<file path="config.mk">
export PLATFORM = ihp-sg13g2
export DESIGN_NAME = i2c_txn_sequencer_flat
export DESIGN_NICKNAME = d
export VERILOG_FILES = /design/src/rtl/i2c_ctrl_pkg.sv /design/src/rtl/i2c_txn_sequencer_if.sv /design/src/rtl/i2c_rr_arb.sv /design/src/rtl/i2c_txn_sequencer.sv /design/src/flat_wrapper.sv
export SDC_FILE = /design/constraint.sdc
export NUM_CORES = 1
export LEC_CHECK = 0
export BUFFER_PORTS_ARGS = -buffer_cell sg13g2_buf_2
export CORE_ASPECT_RATIO = 0.8
export CORE_MARGIN = 20
export CORE_UTILIZATION = 55
export CTS_BUF_LIST = sg13g2_buf_4 sg13g2_buf_8
export CTS_CLUSTER_SIZE = 8
export DETAILED_ROUTE_END_ITERATION = 7
export HOLD_SLACK_MARGIN = 0.1
export PLACE_DENSITY = 0.83
export SYNTH_ARGS = -nofsm -noshare
export SYNTH_HDL_FRONTEND = slang
export SYNTH_HIERARCHICAL = 1
export SYNTH_SLANG_ARGS = --single-unit
</file>
<file path="constraint.sdc">
create_clock -name CLK40 -period 2.09 [get_ports CLK40]
set_clock_uncertainty 0.05 [all_clocks]
set_input_delay 0.627 -clock CLK40 [delete_from_list [all_inputs] [get_ports CLK40]]
set_output_delay 0.627 -clock CLK40 [all_outputs]
set_load 0.02 [all_outputs]
</file>
<file path="src/rtl/i2c_ctrl_pkg.sv">
// Shared definitions for the I2C transaction sequencer: FSM encoding,
// engine config-word layout and byte-count decoding.
package i2c_ctrl_pkg;

   typedef enum logic [3:0] {
      ST_IDLE,
      ST_ARB,
      ST_LOAD_N,
      ST_LOAD_A,
      ST_FILL_A,
      ST_FILL_B,
      ST_EXEC,
      ST_BUSY,
      ST_DONE,
      ST_ERR
   } seq_state_t;

   localparam int CFG_NB_MSB = 7;
   localparam int CFG_NB_LSB = 4;
   localparam int CFG_RD_BIT = 3;

   localparam bit NB_ZERO_MEANS_16 = 1'b1;

   function automatic logic [7:0] cfg_word(input logic [3:0] nb, input logic rd);
      logic [7:0] w;
      w = '0;
      w[CFG_NB_MSB:CFG_NB_LSB] = nb;
      w[CFG_RD_BIT]            = rd;
      return w;
   endfunction

   function automatic logic [4:0] nb_count(input logic [3:0] nb);
      if (nb == 4'd0 && NB_ZERO_MEANS_16) return 5'd16;
      return {1'b0, nb};
   endfunction

endpackage

</file>
<file path="src/rtl/i2c_txn_sequencer_if.sv">
// Engine-side bus between the transaction sequencer (master) and the
// I2C master engine (slave).
interface i2c_txn_sequencer_if;

   logic       DEV_SEL;
   logic       LOAD_N_BYTE;
   logic       LOAD_ADDR;
   logic       WRT_ENA;
   logic       EXECUTE;
   logic [3:0] WRT_ADDR;
   logic [7:0] WRT_DATA;
   logic       I2C_READY;
   logic       RBK_WE;
   logic [7:0] RBK_DATA;

   modport master (
      output DEV_SEL, LOAD_N_BYTE, LOAD_ADDR, WRT_ENA, EXECUTE, WRT_ADDR, WRT_DATA,
      input  I2C_READY, RBK_WE, RBK_DATA
   );

   modport slave (
      input  DEV_SEL, LOAD_N_BYTE, LOAD_ADDR, WRT_ENA, EXECUTE, WRT_ADDR, WRT_DATA,
      output I2C_READY, RBK_WE, RBK_DATA
   );

endinterface

</file>
<file path="src/rtl/i2c_rr_arb.sv">
// Two-way round-robin arbiter: combinational one-hot grant from the request
// levels and a pointer that flips to the other requester on each advance.
module i2c_rr_arb
   import i2c_ctrl_pkg::*;
(
   input  logic       CLK40,
   input  logic       RST,
   input  logic [1:0] req,
   input  logic       adv,
   input  logic       served1,
   output logic [1:0] gnt
);

   logic ptr_q, ptr_d;

   always_ff @(posedge CLK40 or posedge RST) begin
      if (RST) ptr_q <= 1'b0;
      else     ptr_q <= ptr_d;
   end

   always_comb begin
      ptr_d = ptr_q;
      // ptr = 1 favours REQ1, i.e. REQ0 was served last
      if (adv) ptr_d = ~served1;

      gnt = 2'b00;
      case (req)
         2'b01:   gnt = 2'b01;
         2'b10:   gnt = 2'b10;
         2'b11:   gnt = ptr_q ? 2'b10 : 2'b01;
         default: gnt = 2'b00;
      endcase
   end

endmodule

</file>
<file path="src/rtl/i2c_txn_sequencer.sv">
// Round-robin arbiter and transaction sequencer in front of the I2C engine.
// Define I2C_RBK_CHK_EN to turn readback byte-count mismatches into ERR.
module i2c_txn_sequencer
   import i2c_ctrl_pkg::*;
#(
   parameter int TMO_W  = 20,
   parameter int N_SYNC = 2
) (
   input  logic       CLK40,
   input  logic       RST,
   input  logic [1:0] REQ,
   input  logic [7:0] RQ_ADDR0,
   input  logic [7:0] RQ_ADDR1,
   input  logic [3:0] RQ_NB0,
   input  logic [3:0] RQ_NB1,
   input  logic [1:0] RQ_RD,
   input  logic [7:0] RQ_WD0,
   input  logic [7:0] RQ_WD1,
   output logic [1:0] GNT,
   output logic [3:0] WIDX,
   output logic       WSTB,
   output logic [7:0] RDATA,
   output logic [1:0] RVALID,
   output logic [1:0] DONE,
   output logic [1:0] ERR,
   i2c_txn_sequencer_if.master eng
);

   seq_state_t        state_q, state_d;
   logic [1:0]        gnt_q, gnt_d;
   logic [7:0]        addr_q, addr_d;
   logic [3:0]        nb_q, nb_d;
   logic              rd_q, rd_d;
   logic [3:0]        idx_q, idx_d;
   logic [TMO_W-1:0]  tmo_q, tmo_d;
   logic [N_SYNC-1:0] sync_q, sync_d;
   logic [7:0]        rdata_q, rdata_d;
   logic [1:0]        rvalid_q, rvalid_d;
`ifdef I2C_RBK_CHK_EN
   logic [4:0]        rcnt_q, rcnt_d;
`endif

   logic       ready_s;
   logic       arb_adv;
   logic [1:0] arb_gnt;
   logic [3:0] last_idx;
   logic       tmo_hit;

   assign ready_s  = sync_q[N_SYNC-1];
   assign last_idx = 4'(nb_count(nb_q) - 5'd1);
   assign tmo_hit  = (tmo_q == {TMO_W{1'b1}});

   i2c_rr_arb u_arb (
      .CLK40   (CLK40),
      .RST     (RST),
      .req     (REQ),
      .adv     (arb_adv),
      .served1 (gnt_q[1]),
      .gnt     (arb_gnt)
   );

   always_ff @(posedge CLK40 or posedge RST) begin
      if (RST) begin
         state_q  <= ST_IDLE;
         gnt_q    <= '0;
         addr_q   <= '0;
         nb_q     <= '0;
         rd_q     <= 1'b0;
         idx_q    <= '0;
         tmo_q    <= '0;
         sync_q   <= '0;
         rdata_q  <= '0;
         rvalid_q <= '0;
`ifdef I2C_RBK_CHK_EN
         rcnt_q   <= '0;
`endif
      end else begin
         state_q  <= state_d;
         gnt_q    <= gnt_d;
         addr_q   <= addr_d;
         nb_q     <= nb_d;
         rd_q     <= rd_d;
         idx_q    <= idx_d;
         tmo_q    <= tmo_d;
         sync_q   <= sync_d;
         rdata_q  <= rdata_d;
         rvalid_q <= rvalid_d;
`ifdef I2C_RBK_CHK_EN
         rcnt_q   <= rcnt_d;
`endif
      end
   end

   always_comb begin
      state_d  = state_q;
      gnt_d    = gnt_q;
      addr_d   = addr_q;
      nb_d     = nb_q;
      rd_d     = rd_q;
      idx_d    = idx_q;
      tmo_d    = tmo_q;
      sync_d   = {sync_q[N_SYNC-2:0], eng.I2C_READY};
      rdata_d  = rdata_q;
      rvalid_d = '0;
      arb_adv  = 1'b0;
`ifdef I2C_RBK_CHK_EN
      rcnt_d   = rcnt_q;
`endif

      eng.DEV_SEL     = 1'b0;
      eng.LOAD_N_BYTE = 1'b0;
      eng.LOAD_ADDR   = 1'b0;
      eng.WRT_ENA     = 1'b0;
      eng.EXECUTE     = 1'b0;
      eng.WRT_ADDR    = '0;
      eng.WRT_DATA    = '0;
      WIDX            = '0;
      WSTB            = 1'b0;

      case (state_q)
         ST_IDLE: begin
            if (REQ != 2'b00 && ready_s) state_d = ST_ARB;
         end
         ST_ARB: begin
            if (arb_gnt != 2'b00) begin
               gnt_d   = arb_gnt;
               addr_d  = arb_gnt[1] ? RQ_ADDR1 : RQ_ADDR0;
               nb_d    = arb_gnt[1] ? RQ_NB1   : RQ_NB0;
               rd_d    = arb_gnt[1] ? RQ_RD[1] : RQ_RD[0];
               idx_d   = '0;
`ifdef I2C_RBK_CHK_EN
               rcnt_d  = '0;
`endif
               state_d = ST_LOAD_N;
            end else begin
               state_d = ST_IDLE;
            end
         end
         ST_LOAD_N: begin
            eng.DEV_SEL     = 1'b1;
            eng.LOAD_N_BYTE = 1'b1;
            eng.WRT_DATA    = cfg_word(nb_q, rd_q);
            state_d         = ST_LOAD_A;
         end
         ST_LOAD_A: begin
            eng.DEV_SEL   = 1'b1;
            eng.LOAD_ADDR = 1'b1;
            eng.WRT_DATA  = addr_q;
            if (rd_q) begin
               tmo_d   = '0;
               state_d = ST_EXEC;
            end else begin
               state_d = ST_FILL_A;
            end
         end
         ST_FILL_A: begin
            WIDX    = idx_q;
            state_d = ST_FILL_B;
         end
         ST_FILL_B: begin
            // requester has had a full cycle to present the byte for idx_q
            WIDX         = idx_q;
            WSTB         = 1'b1;
            eng.DEV_SEL  = 1'b1;
            eng.WRT_ENA  = 1'b1;
            eng.WRT_ADDR = idx_q;
            eng.WRT_DATA = gnt_q[1] ? RQ_WD1 : RQ_WD0;
            idx_d        = idx_q + 4'd1;
            if (idx_q == last_idx) begin
               tmo_d   = '0;
               state_d = ST_EXEC;
            end else begin
               state_d = ST_FILL_A;
            end
         end
         ST_EXEC: begin
            eng.DEV_SEL = 1'b1;
            eng.EXECUTE = 1'b1;
            if (tmo_hit) begin
               state_d = ST_ERR;
            end else begin
               tmo_d = tmo_q + TMO_W'(1);
               if (!ready_s) state_d = ST_BUSY;
            end
         end
         ST_BUSY: begin
            if (eng.RBK_WE) begin
               rdata_d  = eng.RBK_DATA;
               rvalid_d = gnt_q;
`ifdef I2C_RBK_CHK_EN
               if (rcnt_q != 5'h1f) rcnt_d = rcnt_q + 5'd1;
`endif
            end
            if (tmo_hit) begin
               state_d = ST_ERR;
            end else begin
               tmo_d = tmo_q + TMO_W'(1);
               if (ready_s) begin
`ifdef I2C_RBK_CHK_EN
                  if (rd_q ? (rcnt_d != nb_count(nb_q)) : (rcnt_d != 5'd0))
                     state_d = ST_ERR;
                  else
                     state_d = ST_DONE;
`else
                  state_d = ST_DONE;
`endif
               end
            end
         end
         ST_DONE, ST_ERR: begin
            gnt_d   = '0;
            arb_adv = 1'b1;
            state_d = ST_IDLE;
         end
         default: state_d = ST_IDLE;
      endcase
   end

   assign GNT    = gnt_q;
   assign RDATA  = rdata_q;
   assign RVALID = rvalid_q;

   genvar gi;
   generate
      for (gi = 0; gi < 2; gi++) begin : g_req
         assign DONE[gi] = (state_q == ST_DONE) && gnt_q[gi];
         assign ERR[gi]  = (state_q == ST_ERR)  && gnt_q[gi];
      end
   endgenerate

endmodule

</file>
<file path="src/flat_wrapper.sv">
// flat-port wrapper written by rule: the top's interface ports become plain ports
module i2c_txn_sequencer_flat import i2c_ctrl_pkg::*;
#(
   parameter int TMO_W  = 20,
   parameter int N_SYNC = 2
)
  (CLK40, RST, REQ, RQ_ADDR0, RQ_ADDR1, RQ_NB0, RQ_NB1, RQ_RD, RQ_WD0, RQ_WD1, GNT, WIDX, WSTB, RDATA, RVALID, DONE, ERR, eng_DEV_SEL, eng_LOAD_N_BYTE, eng_LOAD_ADDR, eng_WRT_ENA, eng_EXECUTE, eng_WRT_ADDR, eng_WRT_DATA, eng_I2C_READY, eng_RBK_WE, eng_RBK_DATA);
  i2c_txn_sequencer_if eng_i ();
  input  logic CLK40;
  input  logic RST;
  input  logic [1:0] REQ;
  input  logic [7:0] RQ_ADDR0;
  input  logic [7:0] RQ_ADDR1;
  input  logic [3:0] RQ_NB0;
  input  logic [3:0] RQ_NB1;
  input  logic [1:0] RQ_RD;
  input  logic [7:0] RQ_WD0;
  input  logic [7:0] RQ_WD1;
  output logic [1:0] GNT;
  output logic [3:0] WIDX;
  output logic WSTB;
  output logic [7:0] RDATA;
  output logic [1:0] RVALID;
  output logic [1:0] DONE;
  output logic [1:0] ERR;
  output wire logic [$bits(eng_i.DEV_SEL)-1:0] eng_DEV_SEL;
  output wire logic [$bits(eng_i.LOAD_N_BYTE)-1:0] eng_LOAD_N_BYTE;
  output wire logic [$bits(eng_i.LOAD_ADDR)-1:0] eng_LOAD_ADDR;
  output wire logic [$bits(eng_i.WRT_ENA)-1:0] eng_WRT_ENA;
  output wire logic [$bits(eng_i.EXECUTE)-1:0] eng_EXECUTE;
  output wire logic [$bits(eng_i.WRT_ADDR)-1:0] eng_WRT_ADDR;
  output wire logic [$bits(eng_i.WRT_DATA)-1:0] eng_WRT_DATA;
  input wire logic [$bits(eng_i.I2C_READY)-1:0] eng_I2C_READY;
  input wire logic [$bits(eng_i.RBK_WE)-1:0] eng_RBK_WE;
  input wire logic [$bits(eng_i.RBK_DATA)-1:0] eng_RBK_DATA;
  assign eng_DEV_SEL = eng_i.DEV_SEL;
  assign eng_LOAD_N_BYTE = eng_i.LOAD_N_BYTE;
  assign eng_LOAD_ADDR = eng_i.LOAD_ADDR;
  assign eng_WRT_ENA = eng_i.WRT_ENA;
  assign eng_EXECUTE = eng_i.EXECUTE;
  assign eng_WRT_ADDR = eng_i.WRT_ADDR;
  assign eng_WRT_DATA = eng_i.WRT_DATA;
  assign eng_i.I2C_READY = eng_I2C_READY;
  assign eng_i.RBK_WE = eng_RBK_WE;
  assign eng_i.RBK_DATA = eng_RBK_DATA;
  i2c_txn_sequencer #(.TMO_W(TMO_W), .N_SYNC(N_SYNC)) u_core (.CLK40(CLK40), .RST(RST), .REQ(REQ), .RQ_ADDR0(RQ_ADDR0), .RQ_ADDR1(RQ_ADDR1), .RQ_NB0(RQ_NB0), .RQ_NB1(RQ_NB1), .RQ_RD(RQ_RD), .RQ_WD0(RQ_WD0), .RQ_WD1(RQ_WD1), .GNT(GNT), .WIDX(WIDX), .WSTB(WSTB), .RDATA(RDATA), .RVALID(RVALID), .DONE(DONE), .ERR(ERR), .eng(eng_i));
endmodule
</file>
== Word-level counts from Yosys, hierarchy flattened ==
Index checks and enable logic that the tools add are counted.

* Register bits: 56
* Latch bits: 0
* RAM bits: 0
* Bits in read-only memories: 0
* Bits of input ports: 56
* Output and inout bits: 38
* Word-level logic and storage cells: 95
* Memories: 0

* Add/subtract/negate cells: 3
* Multiply operators: 0
* Div/mod/pow operators: 0
* $lt $le $gt $ge: 0
* Equal/unequal tests: 21
* Shift operators: 0
* Multiplexer cells: 37
* Bitwise logic cells: 1
* Reduce and logical (&&, ||, !) cells: 22

{| class="wikitable"
|+ Operator list
! cell !! number
|-
| $mux 20 || 3
|-
| $pmux 20 s3 || 1
|-
| $mux 4 || 11
|-
| $pmux 4 s8 || 1
|-
| $pmux 8 s3 || 1
|-
| $add 20x1->20 const B || 1
|-
| $eq 20x20->1 const B || 1
|-
| $eq 4x3->1 const B || 4
|-
| $mux 8 || 2
|-
| $mux 2 || 7
|-
| $eq 4x2->1 const B || 2
|-
| $eq 4x4->1 const B || 2
|-
| $logic_not 4->1 || 2
|-
| $mux 1 || 8
|-
| $ne 2x1->1 const B || 4
|-
| $pmux 4 s2 || 1
|-
| $reduce_and 2->1 || 4
|-
| $reduce_bool 2->1 || 4
|-
| $pmux 2 s3 || 1
|-
| $reduce_or 2->1 || 3
|-
| $logic_and 1x1->1 || 5
|-
| $add 4x1->4 const B || 1
|-
| $eq 2x2->1 const B || 2
|-
| $eq 4x1->1 const B || 1
|-
| other kinds (12) || 12
|}

== Depth between registers and ports, before layout ==
* Depth after elaboration: 7
* Depth in mapped cells: 9
* Depth with buffers taken out: 7

== Hierarchy ==
Netlist, hierarchy kept.

{| class="wikitable"
|+ By module, submodules not included
! module !! times used !! cells each !! area an instance (um^2) !! sequential area each (um^2)
|-
| i2c_txn_sequencer || 1 || 377 || 5,727.2 || 2,694.4
|-
| i2c_rr_arb || 1 || 8 || 103.4 || 49.0
|}

== Worst setup path after synthesis ==
Ideal clock, no wire load.

* Kind: register to output
* Start: register u_core.state_q[1]
* End: output eng_WRT_DATA[5]
* Arrival: 1.063 ns
* Data required time: 1.413 ns
* Slack: 0.350 ns
* Cell stages (with the launch flop): 7
* Path buffers: 2
* Path through: dfrbpq_1 > buf_1 > nand2b_1 > nor2_1 > buf_1 > a22oi_1 > nand2_1

* Word-level cells in the longest chain between the ends: 2
* Elaborated cells on any way between the ends: 4
* Those cells by class: eq/ne (3); mux (1)

{| class="wikitable"
|+ Ends and longest elaborated chain
! item !! line !! text
|-
| start: declaration || i2c_txn_sequencer.sv:29 || <nowiki>seq_state_t state_q, state_d;</nowiki>
|-
| start signal: assignment || i2c_txn_sequencer.sv:78 || <nowiki>state_q <= state_d;</nowiki>
|-
| $eq 4x3->1 or $eq 4x2->1 (tied branches) || i2c_txn_sequencer.sv:120 || <nowiki>case (state_q)</nowiki>
|-
| $pmux 8 s3 (*) || i2c_txn_sequencer.sv:120 ||
|-
| end: declaration || flat_wrapper.sv:32 || <nowiki>output wire logic [$bits(eng_i.WRT_DATA)-1:0] eng_WRT_DATA;</nowiki>
|}

Mark *: on every way between the ends. The rest lies on a longest branch, timed or not.

== Worst setup path after layout ==
* Start: register u_core.state_q[1]
* End: output eng_WRT_DATA[7]

The elaborated chain is that of the path after synthesis.

==> impl_metrics.ini <==
[status]
status = finished, final reports clean

[final_layout]
antenna_cells = 0
area_growth_pct = 18.1
nFillCells = 484
final_nets = 562
final_area_um2 = 6890
fin_cells = 504
multi_input_area_um2 = 2750
ff_latch_area_um2 = 2740
fin_util = 0.691
drive_above_1_share = 0.218

[power_and_ir_drop]
max-vdd-ir-drop_mv = 5.66
switching_share = 0.330
combPwrFrac = 0.383
power.clock.fraction = 0.093
cellInternalPower_uw = 2710
leakage_uw = 0.233
seqPwrFrac = 0.524
p_sw_uw = 1340
power_density_nw_per_um2 = 588

[cts]
clk_latency_ns = 0.23
cts_root_buffer = buf_4
tritoncts = built
clockBufferDepth = 2
cts_buffers = 9
numClockSinks = 56
ctsHtreeMaxLevel = 3
path_clk_slew_ns = 0.05

[detailed_routing]
drt_iter0_drc = 180
routed.top_layer = Metal5
dr_wl_metal3_um = 5900
drt_first_pass_iters = 4
vias_per_cell = 6.10
dr_wl_metal4_um = 385
wl_um = 12700
wire_per_inst_um = 25.2
vias = 3072
drc_errors = 0
ant_nets = 0
wirelength_metal2_um = 6410

[timing]
rsz0062_at_grt = false
post-route-period-util = 0.941
slew-limit-headroom = 0.826
worst_slew_pin_slew_ns = 0.436
drv_slew = 0
hold_viol_final = 0
period_minus_slack_ns = 1.97
drv_fanout = 0
finalSetupViolations = 0
max_freq_ghz = 0.509
whs_ns = 0.140
finalSetupTns_ns = 0

[synthesis]
synthesis.nets = 441
synth_top_cell_area_share = 0.471
syn_avg_cell_area_um2 = 15.1
synthCells = 385
synth_top_cell_by_area = dfrbpq_1
seq_area_frac_synth = 0.471
synth.distinct_cells = 29
ys_ff_latch = 56
syn_area_um2 = 5830
synthTopCellsByArea = dfrbpq_1, a21oi_1, nor2_1
yosysWarnings = 5

[setup_path]
crit_slowest_cell = nor3_1
rrSetupSlack_ns = 0.32
cp-end-kind = output port
path_max_fanout = 7
crit_path_frequent_cell = nand2_1
critPathMaxStageDelay_ns = 0.38
start_kind = flip-flop
reg2reg_depth = 7
worstPathRequired_ns = 1.41
critical_path_class = flip-flop to output port
path_depth = 5
cp_cell_sequence = nand2b_1 -> nor3_1 -> nand2_1 -> nand2_1 -> buf_2
path_buf_inv = 1
cp_top_family = simple AND/OR/NAND/NOR gates
arrival_ns = 1.29

[run]
maxCapViolations = 0

[floorplanning]
die_w_um = 155
die_area_um2 = 20500
tap-cell-count = 0
die_y_um = 132
coreArea_um2 = 9970
row_count = 23
initial_core_util = 0.585
ios = 94

[placement]
routabilityCongestion = 0.561
numPortBuffers = 93
dp_hpwl_um = 10500
dp_cells = 495
dpl_cell_area_um2 = 6750

[global_route]
grt_max_degree = 9
antenna_found_initial = 0
track_usage = 0.0851
grt_pass1_wl_um = 19900
grt_pass1_vias = 3168
grt-ovfl-total = 0

[min_path]
hp-class = flip-flop to flip-flop
holdPathStages = 0
-- cell usage after synthesis --
cell       n
xor2_1     4
a22oi_1   24
nor2b_2    1
buf_1     18
nor2b_1   21
nor4_2     1
nand3b_1   2
nor4_1     4
mux2_1    16
and3_1     2
nand2_1   27
xnor2_1    3
nand2b_1   7
nor2_1    46
buf_8      1
and2_1    17
a21o_1     4
dfrbpq_1  56
a21oi_1   46
inv_1     28
o21ai_1   18
or3_2      1
or2_1      3
nand4_1    7
buf_16     1
a221oi_1   3
and4_1     1
nand3_1   14
nor3_1     9
-- final cells by class --
type	instances	area share
flip-flops and latches	56	0.398
inverters	28	0.0221
clock buffers	9	0.0190
repair buffers	130	0.162
multi-input cells	281	0.398
-- kinds of logic (layout without fill, tap and decap cells) --
logic type | Yosys count | count (layout) | synth area share
buffers and inverters | 48 | 167 | 0.0604
muxes | 16 | 16 | 0.0498
DFF | 56 | 56 | 0.471
xor gates and xnor gates | 7 | 7 | 0.0174
and+or+nand+nor | 163 | 163 | 0.241
AOI/OAI and AO/OA | 95 | 95 | 0.160
-- flip-flops by register name, indices dropped and copies added (netlist names) --
name                flops
u_core/tmo_q           20
u_core/addr_q           8
u_core/GNT              2
u_core/nb_q             4
u_core/RDATA            8
u_core/sync_q           2
u_core/RVALID           2
u_core/rd_q             1
u_core/u_arb/ptr_q      1
u_core/state_q          4
u_core/idx_q            4
-- metrics by stage --
stage               worst slack [ns]  total power [uW]
finish                         0.124              4050
CTS                           0.0180              4060
global route                 0.00951              4290
global placement               0.297              3640
floorplan                      0.242              3230
detailed placement             0.242              3690
-- final timing paths --
path	from	end
setup / recovery	u_core/state_q[1]	eng_WRT_DATA[7]
hold / removal	u_core/sync_q[0]	u_core/sync_q[1]
setup reg to reg	u_core/tmo_q[3]	u_core/tmo_q[13]
hold reg to reg	u_core/sync_q[0]	u_core/sync_q[1]
max in group asynchronous	RST	u_core/nb_q[1]
min in group asynchronous	RST	u_core/u_arb/ptr_q
-- routing by layer --
metal,GRT usage,vias to the layer above
Metal5,0,-
Metal3,0.143,85
Metal2,0.203,1384
Metal1,-,1601
Metal4,0.00202,2
-- power by group through the flow --
stage	Sequential (uW)	Combinational (uW)	Clock, uW
after floorplan	2120	1110	0
after global routing	2160	1720	414
after CTS	2130	1550	384
final	2120	1550	376
after detailed placement	2140	1550	0
after global placement	2130	1500	0
-- what timing repair did --
| item | CTS | global route |
|---|---|---|
| setup endpoints to repair | 0 | 6 |
| setup buffers | 0 | 0 |
| hold buffers | 0 | 0 |
| resized for setup | 0 | 2 |
-- layout by cell type (no fill, tap or decap), types with 18 or more instances in the layout --
cell type   n
a21oi_1    46
inv_1      28
a22oi_1    24
nor2b_1    21
nor2_1     45
o21ai_1    18
dfrbpq_1   56
buf_2      96
buf_1      34
nand2_1    27
No activity file was read; power rests on OpenSTA's default activity.
